$ cat config.mk
export PLATFORM = ihp-sg13g2
export DESIGN_NAME = wb_downsizer
export DESIGN_NICKNAME = d
export VERILOG_FILES = /design/src/rtl/wb_pkg.sv /design/src/rtl/wb_beat_select.sv /design/src/rtl/wb_downsizer.sv
export SDC_FILE = /design/constraint.sdc
export NUM_CORES = 1
export LEC_CHECK = 0
export BUFFER_PORTS_ARGS = -buffer_cell sg13g2_buf_1
export CORE_UTILIZATION = 40
export CTS_BUF_LIST = sg13g2_buf_8 sg13g2_buf_16
export DETAILED_ROUTE_END_ITERATION = 8
export PLACE_DENSITY = 0.61
export SYNTH_ARGS = -nofsm -noshare
export SYNTH_HDL_FRONTEND = slang
export SYNTH_SLANG_ARGS = --single-unit
$ cat constraint.sdc
create_clock -name clk48 -period 1.9 [get_ports clk48]
set_input_delay 0.38 -clock clk48 [delete_from_list [all_inputs] [get_ports clk48]]
set_output_delay 0.38 -clock clk48 [all_outputs]
set_load 0.005 [all_outputs]
$ cat src/rtl/wb_pkg.sv
// Shared Wishbone definitions.
//   wb_dsz_state_t : wb_downsizer FSM state, also exported on its debug port
//   wb_term_t      : upstream termination code (ACK/ERR/RTY), shared with wb_mux_n
//   wb_lane_ratio  : log2 of the wide/narrow width ratio, used to size beat indices
package wb_pkg;

  typedef enum logic [1:0] {
    ST_IDLE  = 2'd0,
    ST_ISSUE = 2'd1,
    ST_GAP   = 2'd2,
    ST_RESP  = 2'd3
  } wb_dsz_state_t;

  typedef enum logic [1:0] {
    TERM_ACK = 2'd0,
    TERM_ERR = 2'd1,
    TERM_RTY = 2'd2
  } wb_term_t;

  function automatic int wb_lane_ratio(input int wide_w, input int narrow_w);
    return $clog2(wide_w / narrow_w);
  endfunction

endpackage

$ cat src/rtl/wb_beat_select.sv
// Priority encoder over the per-beat byte-select slices.
//   sel       : full wide byte-select vector (RATIO*NS bits)
//   start     : first beat index to consider (may equal RATIO, meaning "none")
//   idx       : lowest beat >= start whose sel slice is nonzero
//   none_left : no such beat exists (idx is then 0)
module wb_beat_select #(
  parameter int RATIO = 16,
  parameter int NS    = 1,
  parameter int KW    = 4
) (
  input  logic [RATIO*NS-1:0] sel,
  input  logic [KW:0]         start,
  output logic [KW-1:0]       idx,
  output logic                none_left
);

  // Scan high to low so the last hit written is the lowest qualifying beat.
  always_comb begin
    idx       = '0;
    none_left = 1'b1;
    for (int i = RATIO - 1; i >= 0; i--) begin
      if ((i >= int'(start)) && (|sel[i*NS +: NS])) begin
        idx       = KW'(i);
        none_left = 1'b0;
      end
    end
  end

endmodule

$ cat src/rtl/wb_downsizer.sv
// Wishbone classic width bridge: one wide transfer becomes a locked burst of
// narrow beats, skipping beats whose byte selects are all zero.
//   clk48, rst_n              : clock, async active-low reset
//   wbm_* (wide, upstream)    : adr/dat/sel/we/stb/cyc in; dat/ack/err/rty out
//   wbs_* (narrow, downstream): adr/dat/sel/we/stb/cyc out; dat/ack/err/rty in
//   dbg_state                 : current FSM state
//
// Handshake: a request is accepted when cyc & stb are seen in IDLE. The
// narrow slave terminates a beat by asserting exactly one of ack/err/rty
// while stb is high (err wins over rty, rty over ack). Upstream sees a single
// one-cycle ack/err/rty pulse per request, unless the master drops cyc first,
// which aborts the burst silently. All outputs decode registered state only.
module wb_downsizer
  import wb_pkg::*;
#(
  parameter int WIDE_W    = 128,
  parameter int NARROW_W  = 8,
  parameter int ADDR_W    = 14,
  parameter int MAX_RETRY = 3
) (
  input  logic                  clk48,
  input  logic                  rst_n,
  input  logic [ADDR_W-1:0]     wbm_adr_i,
  input  logic [WIDE_W-1:0]     wbm_dat_i,
  output logic [WIDE_W-1:0]     wbm_dat_o,
  input  logic [WIDE_W/8-1:0]   wbm_sel_i,
  input  logic                  wbm_we_i,
  input  logic                  wbm_stb_i,
  input  logic                  wbm_cyc_i,
  output logic                  wbm_ack_o,
  output logic                  wbm_err_o,
  output logic                  wbm_rty_o,
  output logic [ADDR_W-1:0]     wbs_adr_o,
  output logic [NARROW_W-1:0]   wbs_dat_o,
  input  logic [NARROW_W-1:0]   wbs_dat_i,
  output logic [NARROW_W/8-1:0] wbs_sel_o,
  output logic                  wbs_we_o,
  output logic                  wbs_stb_o,
  output logic                  wbs_cyc_o,
  input  logic                  wbs_ack_i,
  input  logic                  wbs_err_i,
  input  logic                  wbs_rty_i,
  output wb_dsz_state_t         dbg_state
);

  localparam int RATIO = WIDE_W / NARROW_W;
  localparam int WS    = WIDE_W / 8;
  localparam int NS    = NARROW_W / 8;
  localparam int LR    = wb_lane_ratio(WIDE_W, NARROW_W);
  localparam int KW    = (LR > 0) ? LR : 1;
  // Holds counts up to MAX_RETRY+1 (the attempt that gives up).
  localparam int RW    = $clog2(MAX_RETRY + 2);

  wb_dsz_state_t     state_q;
  wb_term_t          term_q;
  logic [ADDR_W-1:0] base_q;
  logic [WIDE_W-1:0] dat_q;
  logic [WS-1:0]     sel_q;
  logic              we_q;
  logic [KW-1:0]     k_q;
  logic [RW-1:0]     retry_q;
  logic [WIDE_W-1:0] rbuf_q;

  // One encoder serves both lookups: the first beat of a new request (from
  // the live sel in IDLE) and the next beat after k (from the latched sel).
  logic [WS-1:0] bs_sel;
  logic [KW:0]   bs_start;
  logic [KW-1:0] bs_idx;
  logic          bs_none;

  always_comb begin
    if (state_q == ST_IDLE) begin
      bs_sel   = wbm_sel_i;
      bs_start = '0;
    end else begin
      bs_sel   = sel_q;
      bs_start = (KW+1)'(k_q) + (KW+1)'(1);
    end
  end

  wb_beat_select #(
    .RATIO (RATIO),
    .NS    (NS),
    .KW    (KW)
  ) u_beat_select (
    .sel       (bs_sel),
    .start     (bs_start),
    .idx       (bs_idx),
    .none_left (bs_none)
  );

  always_ff @(posedge clk48 or negedge rst_n) begin
    if (!rst_n) begin
      state_q <= ST_IDLE;
      term_q  <= TERM_ACK;
      base_q  <= '0;
      dat_q   <= '0;
      sel_q   <= '0;
      we_q    <= 1'b0;
      k_q     <= '0;
      retry_q <= '0;
      rbuf_q  <= '0;
    end else begin
      case (state_q)
        ST_IDLE: begin
          if (wbm_cyc_i && wbm_stb_i) begin
            base_q  <= wbm_adr_i & ~ADDR_W'(WS - 1);
            dat_q   <= wbm_dat_i;
            sel_q   <= wbm_sel_i;
            we_q    <= wbm_we_i;
            rbuf_q  <= '0;
            retry_q <= '0;
            k_q     <= bs_idx;
            term_q  <= TERM_ACK;
            state_q <= bs_none ? ST_RESP : ST_ISSUE;
          end
        end

        ST_ISSUE: begin
          if (!wbm_cyc_i) begin
            state_q <= ST_IDLE;
          end else if (wbs_err_i) begin
            term_q  <= TERM_ERR;
            state_q <= ST_RESP;
          end else if (wbs_rty_i) begin
            retry_q <= retry_q + RW'(1);
            if (int'(retry_q) < MAX_RETRY) begin
              state_q <= ST_GAP;
            end else begin
              term_q  <= TERM_RTY;
              state_q <= ST_RESP;
            end
          end else if (wbs_ack_i) begin
            if (!we_q) begin
              rbuf_q[k_q*NARROW_W +: NARROW_W] <= wbs_dat_i;
            end
            retry_q <= '0;
            if (bs_none) begin
              term_q  <= TERM_ACK;
              state_q <= ST_RESP;
            end else begin
              k_q <= bs_idx;
            end
          end
        end

        ST_GAP: begin
          state_q <= wbm_cyc_i ? ST_ISSUE : ST_IDLE;
        end

        default: begin
          state_q <= ST_IDLE;
        end
      endcase
    end
  end

  logic busy;
  assign busy = (state_q == ST_ISSUE) || (state_q == ST_GAP);

  // Narrow side is forced to zero outside the burst so stale beat data
  // never appears on the bus while idle or responding.
  assign wbs_cyc_o = busy;
  assign wbs_stb_o = (state_q == ST_ISSUE);
  assign wbs_we_o  = busy & we_q;
  assign wbs_adr_o = busy ? (base_q + ADDR_W'(int'(k_q) * NS)) : '0;
  assign wbs_dat_o = busy ? dat_q[k_q*NARROW_W +: NARROW_W] : '0;
  assign wbs_sel_o = busy ? sel_q[k_q*NS +: NS] : '0;

  assign wbm_ack_o = (state_q == ST_RESP) && (term_q == TERM_ACK);
  assign wbm_err_o = (state_q == ST_RESP) && (term_q == TERM_ERR);
  assign wbm_rty_o = (state_q == ST_RESP) && (term_q == TERM_RTY);
  assign wbm_dat_o = rbuf_q;

  assign dbg_state = state_q;

endmodule

==> results of run 1 <==
worst reg2reg max path: stages, from the launching register on:
cell and delay (ns):
dfrbpq_1 0.26, buf_1 0.20, buf_1 0.20, nor2b_1 0.07
nand2_1 0.06, a21o_2 0.14, nand2b_2 0.06, or4_1 0.28
a21oi_2 0.17, mux2_1 0.20
cell usage in the layout, fill, tap and decap left out, types with 5 or more instances in the layout:
cell type,netlist,layout
buf_16,1,42
mux4_1,45,45
dfrbpq_1,294,292
nand3_1,11,11
and2_1,30,27
a22oi_1,43,43
buf_2,37,35
nand2_1,114,112
nand2b_1,12,12
a21o_1,26,26
a21oi_1,20,20
o21ai_1,109,109
nor4_1,5,5
buf_8,7,26
nor2b_1,7,7
or3_1,5,5
inv_1,69,67
nor2_1,22,21
buf_1,41,463
mux2_1,167,167
buf_4,3,8
or2_1,8,8
nor3_1,16,16
path summary, 6_finish.rpt:
kind / start / slack [ns] / depth (start not counted) / endpoint
max in group asynchronous: rst_n / 0.65 / 5 / wbm_dat_o[33]
hold reg to reg: wbm_dat_o[20] / 0.28 / 2 / wbm_dat_o[20]
min in group asynchronous: rst_n / 0.63 / 2 / wbm_dat_o[113]
hold / removal: wbm_cyc_i / 0.23 / 3 / dbg_state[0]
setup reg to reg: k_q[3] / 0.15 / 9 / k_q[2]
setup / recovery: k_q[0] / 0.08 / 7 / wbs_dat_o[0]
per-stage QoR:
| step | setup TNS (ns) | utilization (%) | hold WS [ns] |
|---|---|---|---|
| after floorplan | 0 | - | 0.268 |
| after global placement | 0 | 45.6 | 0.270 |
| after detailed placement | 0 | 45.7 | 0.274 |
| after CTS | 0 | 49.2 | 0.202 |
| after global routing | -0.0458 | 49.5 | 0.189 |
| final | 0 | 49.5 | 0.227 |
state kept, by name, summed over array words and instances (netlist names):
signal / cells
base_q: 10
dat_q: 128
dbg_state: 2
k_q: 4
retry_q: 3
sel_q: 16
term_q: 2
wbm_dat_o: 128
we_q: 1
repair_timing:
action,in CTS,in global routing
cloned,0,0
hold endpoints to repair,0,0
setup endpoints to repair,9,47
pin swaps,0,1
gates resized for setup,14,17
setup buffers,2,12
logic make-up after synthesis:
| kind of cell | share of synthesized area [%] |
|---|---|
| xor+xnor | 0.176 |
| buf+inv | 5.11 |
| simple gates | 8.91 |
| mux | 19.2 |
| flops | 58.3 |
| compound gates | 8.31 |
layout make-up:
| cell class | instances | area [µm²] | share of cell area (%) |
|---|---|---|---|
| clock buffers | 49 | 2030 | 6.72 |
| multi-input cells | 672 | 9060 | 30.0 |
| inverters | 69 | 379 | 1.26 |
| clock inverters | 1 | 7.26 | 0.0241 |
| flip-flops and latches | 294 | 14400 | 47.8 |
| repair buffers | 525 | 4290 | 14.2 |
report_power, final:
| group | internal, mW | switching [mW] |
|---|---|---|
| clock | 3.40 | 1.82 |
| combinational | 2.16 | 1.65 |
| sequential | 9.73 | 0.425 |
per-layer routing:
metal   wire (µm)  track usage, %  share of wire [%]  vias to the layer above
Metal1          -               -                  -                     5208
Metal2      27700            20.2                 48                     4735
Metal3      28600            16.4                 50                      138
Metal4       1030         0.00534                1.8                        2
Metal5         24               0              0.042                        -
==> flow_summary.toml, run 1 <==
[worst_setup_path]
required_ns = 1.52
cpPeakStageDelay_ns = 0.26
start_kind = "register"
crit_path_cell_trace = "buf_8 > buf_16 > buf_16 > mux4_1 > mux4_1 > and2_2 > buf_2"
critPathMaxFanout = 8
critPathArrivalTime_ns = 1.44
crit_type = "register to primary output"
slowest_stage = "mux4_1"
cp_num_buf_inv = 4
cp_top_family = "multiplexers"
endpoint_kind = "primary output"

[layout]
drive_gt1_share_pct = 8.45
fin_cells = 1610
n_antenna_cell = 0
area_growth_pct = 22.1
final.fill_count = 3364
fin_area_um2 = 30200
nets = 1782

[synthesis]
synth_warnings = 1
avgSynthCellArea_um2 = 22.0
postSynthCellCount = 1124
synth_ff_type = "dfrbpq_1"
synth_fp_nets = 1298
ys_ff_latch = 294
yosysTopAreaCellShare_pct = 58.3
synth_top_area_cell = "dfrbpq_1"
yosysUniqueCellTypes = 38
synthMostInstantiatedCell = "dfrbpq_1"
ys_seq_area_share_pct = 58.3
synth_common_cells = "294 x dfrbpq_1, 167 x mux2_1, 114 x nand2_1"
synthTopCellsByArea = "dfrbpq_1 58%, mux2_1 12%, mux4_1 6.9%"
netlist_area_um2 = 24700

[detailed_routing]
drt_iter0_drc = 441
detail-route-antenna-nets = 0
firstDrtPassIters = 4
wl_per_cell_um = 35.6
drc = 0
vias_per_cell = 6.26
routed-via-count = 10083
routed_wl_um = 57400

[sta]
fin_skew_ns = 0.0105
drv_fanout = 0
rsz0062_at_grt = "yes"
slew_violations = 0
fmax_ghz = 0.548
worstMarginPinSlew_ns = 0.421
max-slew-margin-rel_pct = 83.2
fin_crit_sh_pct = 96.0
finalSetupViolCount = 0
hold_viol_final = 0
layout_setup_ws_ns = 0.0767
post-route-min-period_ns = 1.82

[clock_network]
h-tree-depth = 3
cts_root_buffer = "buf_8"
clock_sinks = 294
clk_latency_ns = 0.31
cts_tree = "done"
clockBufferDepth = 3
postCtsHoldBufs = 0
clk_pin_slew_worst_paths_ns = 0.03
cts_made_buffers = 46

[placement]
post-place-cells = 1546
pre_cts_slack_ns = 0.101
globalplace.congestion = 0.548
dp_hpwl_um = 46100
placed_cell_area_um2 = 27900
portBuffers = 328

[floorplanning]
io_pins = 333
initial_core_util_pct = 40.5
rows = 65
die_x_um = 284
dieHeight_um = 284
coreArea_um2 = 61000
nWellTaps = 0
die_area_um2 = 80400

[global_route]
grt_use_total_pct = 9.09
grt_max_degree = 9
first_global_vias = 10943
grt_pass1_wl_um = 83100
gr-total-overflow = 0
grt_antenna_before_repair = 0

[power_and_ir_drop]
vdd_drop_max_mv = 9.40
leakage_nw = 2130
powerDensity_nw_per_um2 = 636
p_total_mw = 19.2

[status]
outcome = "completed"

[worst_hold_path]
min_path_type = "input pin to register"

[run]
maxCapViolCount = 0
No activity file was read; power rests on OpenSTA's default activity.
==> run 2, diff against run 1 <==
CORE_ASPECT_RATIO = 0.6   (was not set)
==> flow_summary.toml, run 2 (synthesis results as in run 1) <==
[placement]
globalplace.congestion = 0.553
placed_cell_area_um2 = 27700
dp_hpwl_um = 47900
portBuffers = 328

[worst_hold_path]
hold_depth = 2
min_path_type = "register to register"
min-delay-start = "wbm_dat_o[38]"
hold_end = "wbm_dat_o[38]"

[clock_network]
clock_sinks = 294
clockBufferDepth = 3
postCtsHoldBufs = 0
clk_latency_ns = 0.27
cts_made_buffers = 46
h-tree-depth = 3
clk_pin_slew_worst_paths_ns = 0.02
cts_root_buffer = "buf_16"
cts_tree = "done"

[worst_setup_path]
critPathArrivalTime_ns = 1.96
cpPeakStageDelay_ns = 0.24
crit_path_cell_trace = "buf_1 > buf_1 > or3_1 > xnor2_1 > nand2b_1 > buf_1 > nand2_2 > buf_4 > nor3_1 > a21o_1"
cp_top_family = "buffers and inverters"
reg2reg_from = "k_q[0]"
r2r-end = "wbm_dat_o[31]"
slowest_stage = "buf_1"
cp_num_buf_inv = 4
endpoint_kind = "register"
critPathMaxFanout = 8
rrSetupSlack_ns = 0.09
required_ns = 2.05
reg2reg_depth = 10
crit_type = "register to register"
start_kind = "register"
cp_common_cell = "buf_1"

[floorplanning]
dieHeight_um = 228
initial_core_util_pct = 40.8
rows = 50
coreArea_um2 = 60500
io_pins = 333
die_x_um = 356
die_area_um2 = 81000
nWellTaps = 0

[detailed_routing]
wl_metal4_um = 648
vias_per_cell = 6.23
wl_per_cell_um = 37.2
routed-via-count = 9946
detail-route-antenna-nets = 0
wl_metal2_um = 29200
routed_wl_um = 59500
firstDrtPassIters = 4
drc = 0
dr_wl_metal3_um = 29600
drt_iter0_drc = 339

[sta]
fin_crit_sh_pct = 95.0
worst_hold_slack_ns = 0.277
finalSetupViolCount = 0
fin_skew_ns = 0.00904
hold_viol_final = 0
fmax_ghz = 0.554
setup-tns-final_ns = 0
drv_fanout = 0
worstMarginPinSlew_ns = 0.419
post-route-min-period_ns = 1.81
max-slew-margin-rel_pct = 83.3
slew_violations = 0

[global_route]
gr-total-overflow = 0
grt_use_total_pct = 9.47
grt_pass1_wl_um = 87200
grt_max_degree = 9
grt_antenna_before_repair = 0
first_global_vias = 11057

[layout]
fin_area_um2 = 30100
layout_commonest_cell = "buf_1"
drive_gt1_share_pct = 7.70
n_antenna_cell = 0
ff_latch_area_um2 = 14400
multi_input_area_um2 = 9050
nets = 1769
area_growth_pct = 21.9
final.fill_count = 3344
final_cell_mix = "456 x buf_1, 292 x dfrbpq_1, 167 x mux2_1, 114 x nand2_1, 109 x o21ai_1"

[status]
outcome = "completed"

[power_and_ir_drop]
vdd_drop_max_mv = 5.86
powerDensity_nw_per_um2 = 650
leakage_nw = 2110

[run]
maxCapViolCount = 0
==> run 2: cell types whose count changed in the layout (fill, tap and decap cells not counted), sizes merged <==
cell,delta
buf,-13
==> run 2: worst max-delay path by stage <==
| stage | start | end | slack, ns | depth (start not counted) |
|---|---|---|---|---|
| 2_1_floorplan | k_q[0] | wbs_dat_o[0] | 0.24 | 6 |
| 3_3_place_gp | wbs_ack_i | wbm_dat_o[37] | 0.11 | 10 |
| 3_5_place_dp | wbs_ack_i | wbm_dat_o[37] | 0.09 | 10 |
| 4_1_cts | k_q[1] | wbs_dat_o[1] | 0.006 | 6 |
| 5_1_grt | k_q[0] | wbm_dat_o[82] | -0.00003 | 9 |
| 6_report | k_q[0] | wbm_dat_o[31] | 0.09 | 10 |
==> run 2: power breakdown <==
group | switching [mW] | internal [mW]
clock | 1.89 | 3.75
combinational | 1.70 | 2.06
sequential | 0.424 | 9.73
==> run 2: final cells by class <==
cell class | instances | share of cell area, %
multi-input combinational | 672 | 30.0
timing repair buffer | 512 | 13.5
sequential | 294 | 47.8
clock buffer | 49 | 7.38
clock inverter | 1 | 0.0241
inverter | 69 | 1.25
==> run 2: stage by stage <==
stage | util, % | std cells | power, mW | worst slack (ns)
2_1_floorplan | - | 1124 | 12.6 | 0.240
3_3_place_gp | 45.8 | 1542 | 13.9 | 0.113
4_1_cts | 49.6 | 1593 | 19.6 | 0.00555
3_5_place_dp | 45.8 | 1542 | 13.9 | 0.0868
6_report | 49.8 | 1597 | 19.6 | 0.0944
5_1_grt | 49.8 | 1597 | 20.3 | -0.0000311
==> run 2: routing by layer <==
layer   vias up  part of all wire, %  global-route usage, %
Metal1     5194                    -                      -
Metal2     4661                   49                   20.7
Metal3       89                   50                   17.3
Metal4        2                  1.1                 0.0957
Metal5        -                0.024                      0
==> run 2: worst min-delay path, delay by kind of cell (launching register included) <==
kind	cells	cell delay, ns
simple gates	1	0.03
compound gates	1	0.04
flops	1	0.17
==> run 2: repair_timing <==
action                                  in CTS  in global routing
gates resized for setup                      7                 11
pin swaps                                    0                  1
endpoints found under the setup margin       8                 20
setup buffers                                1                  4
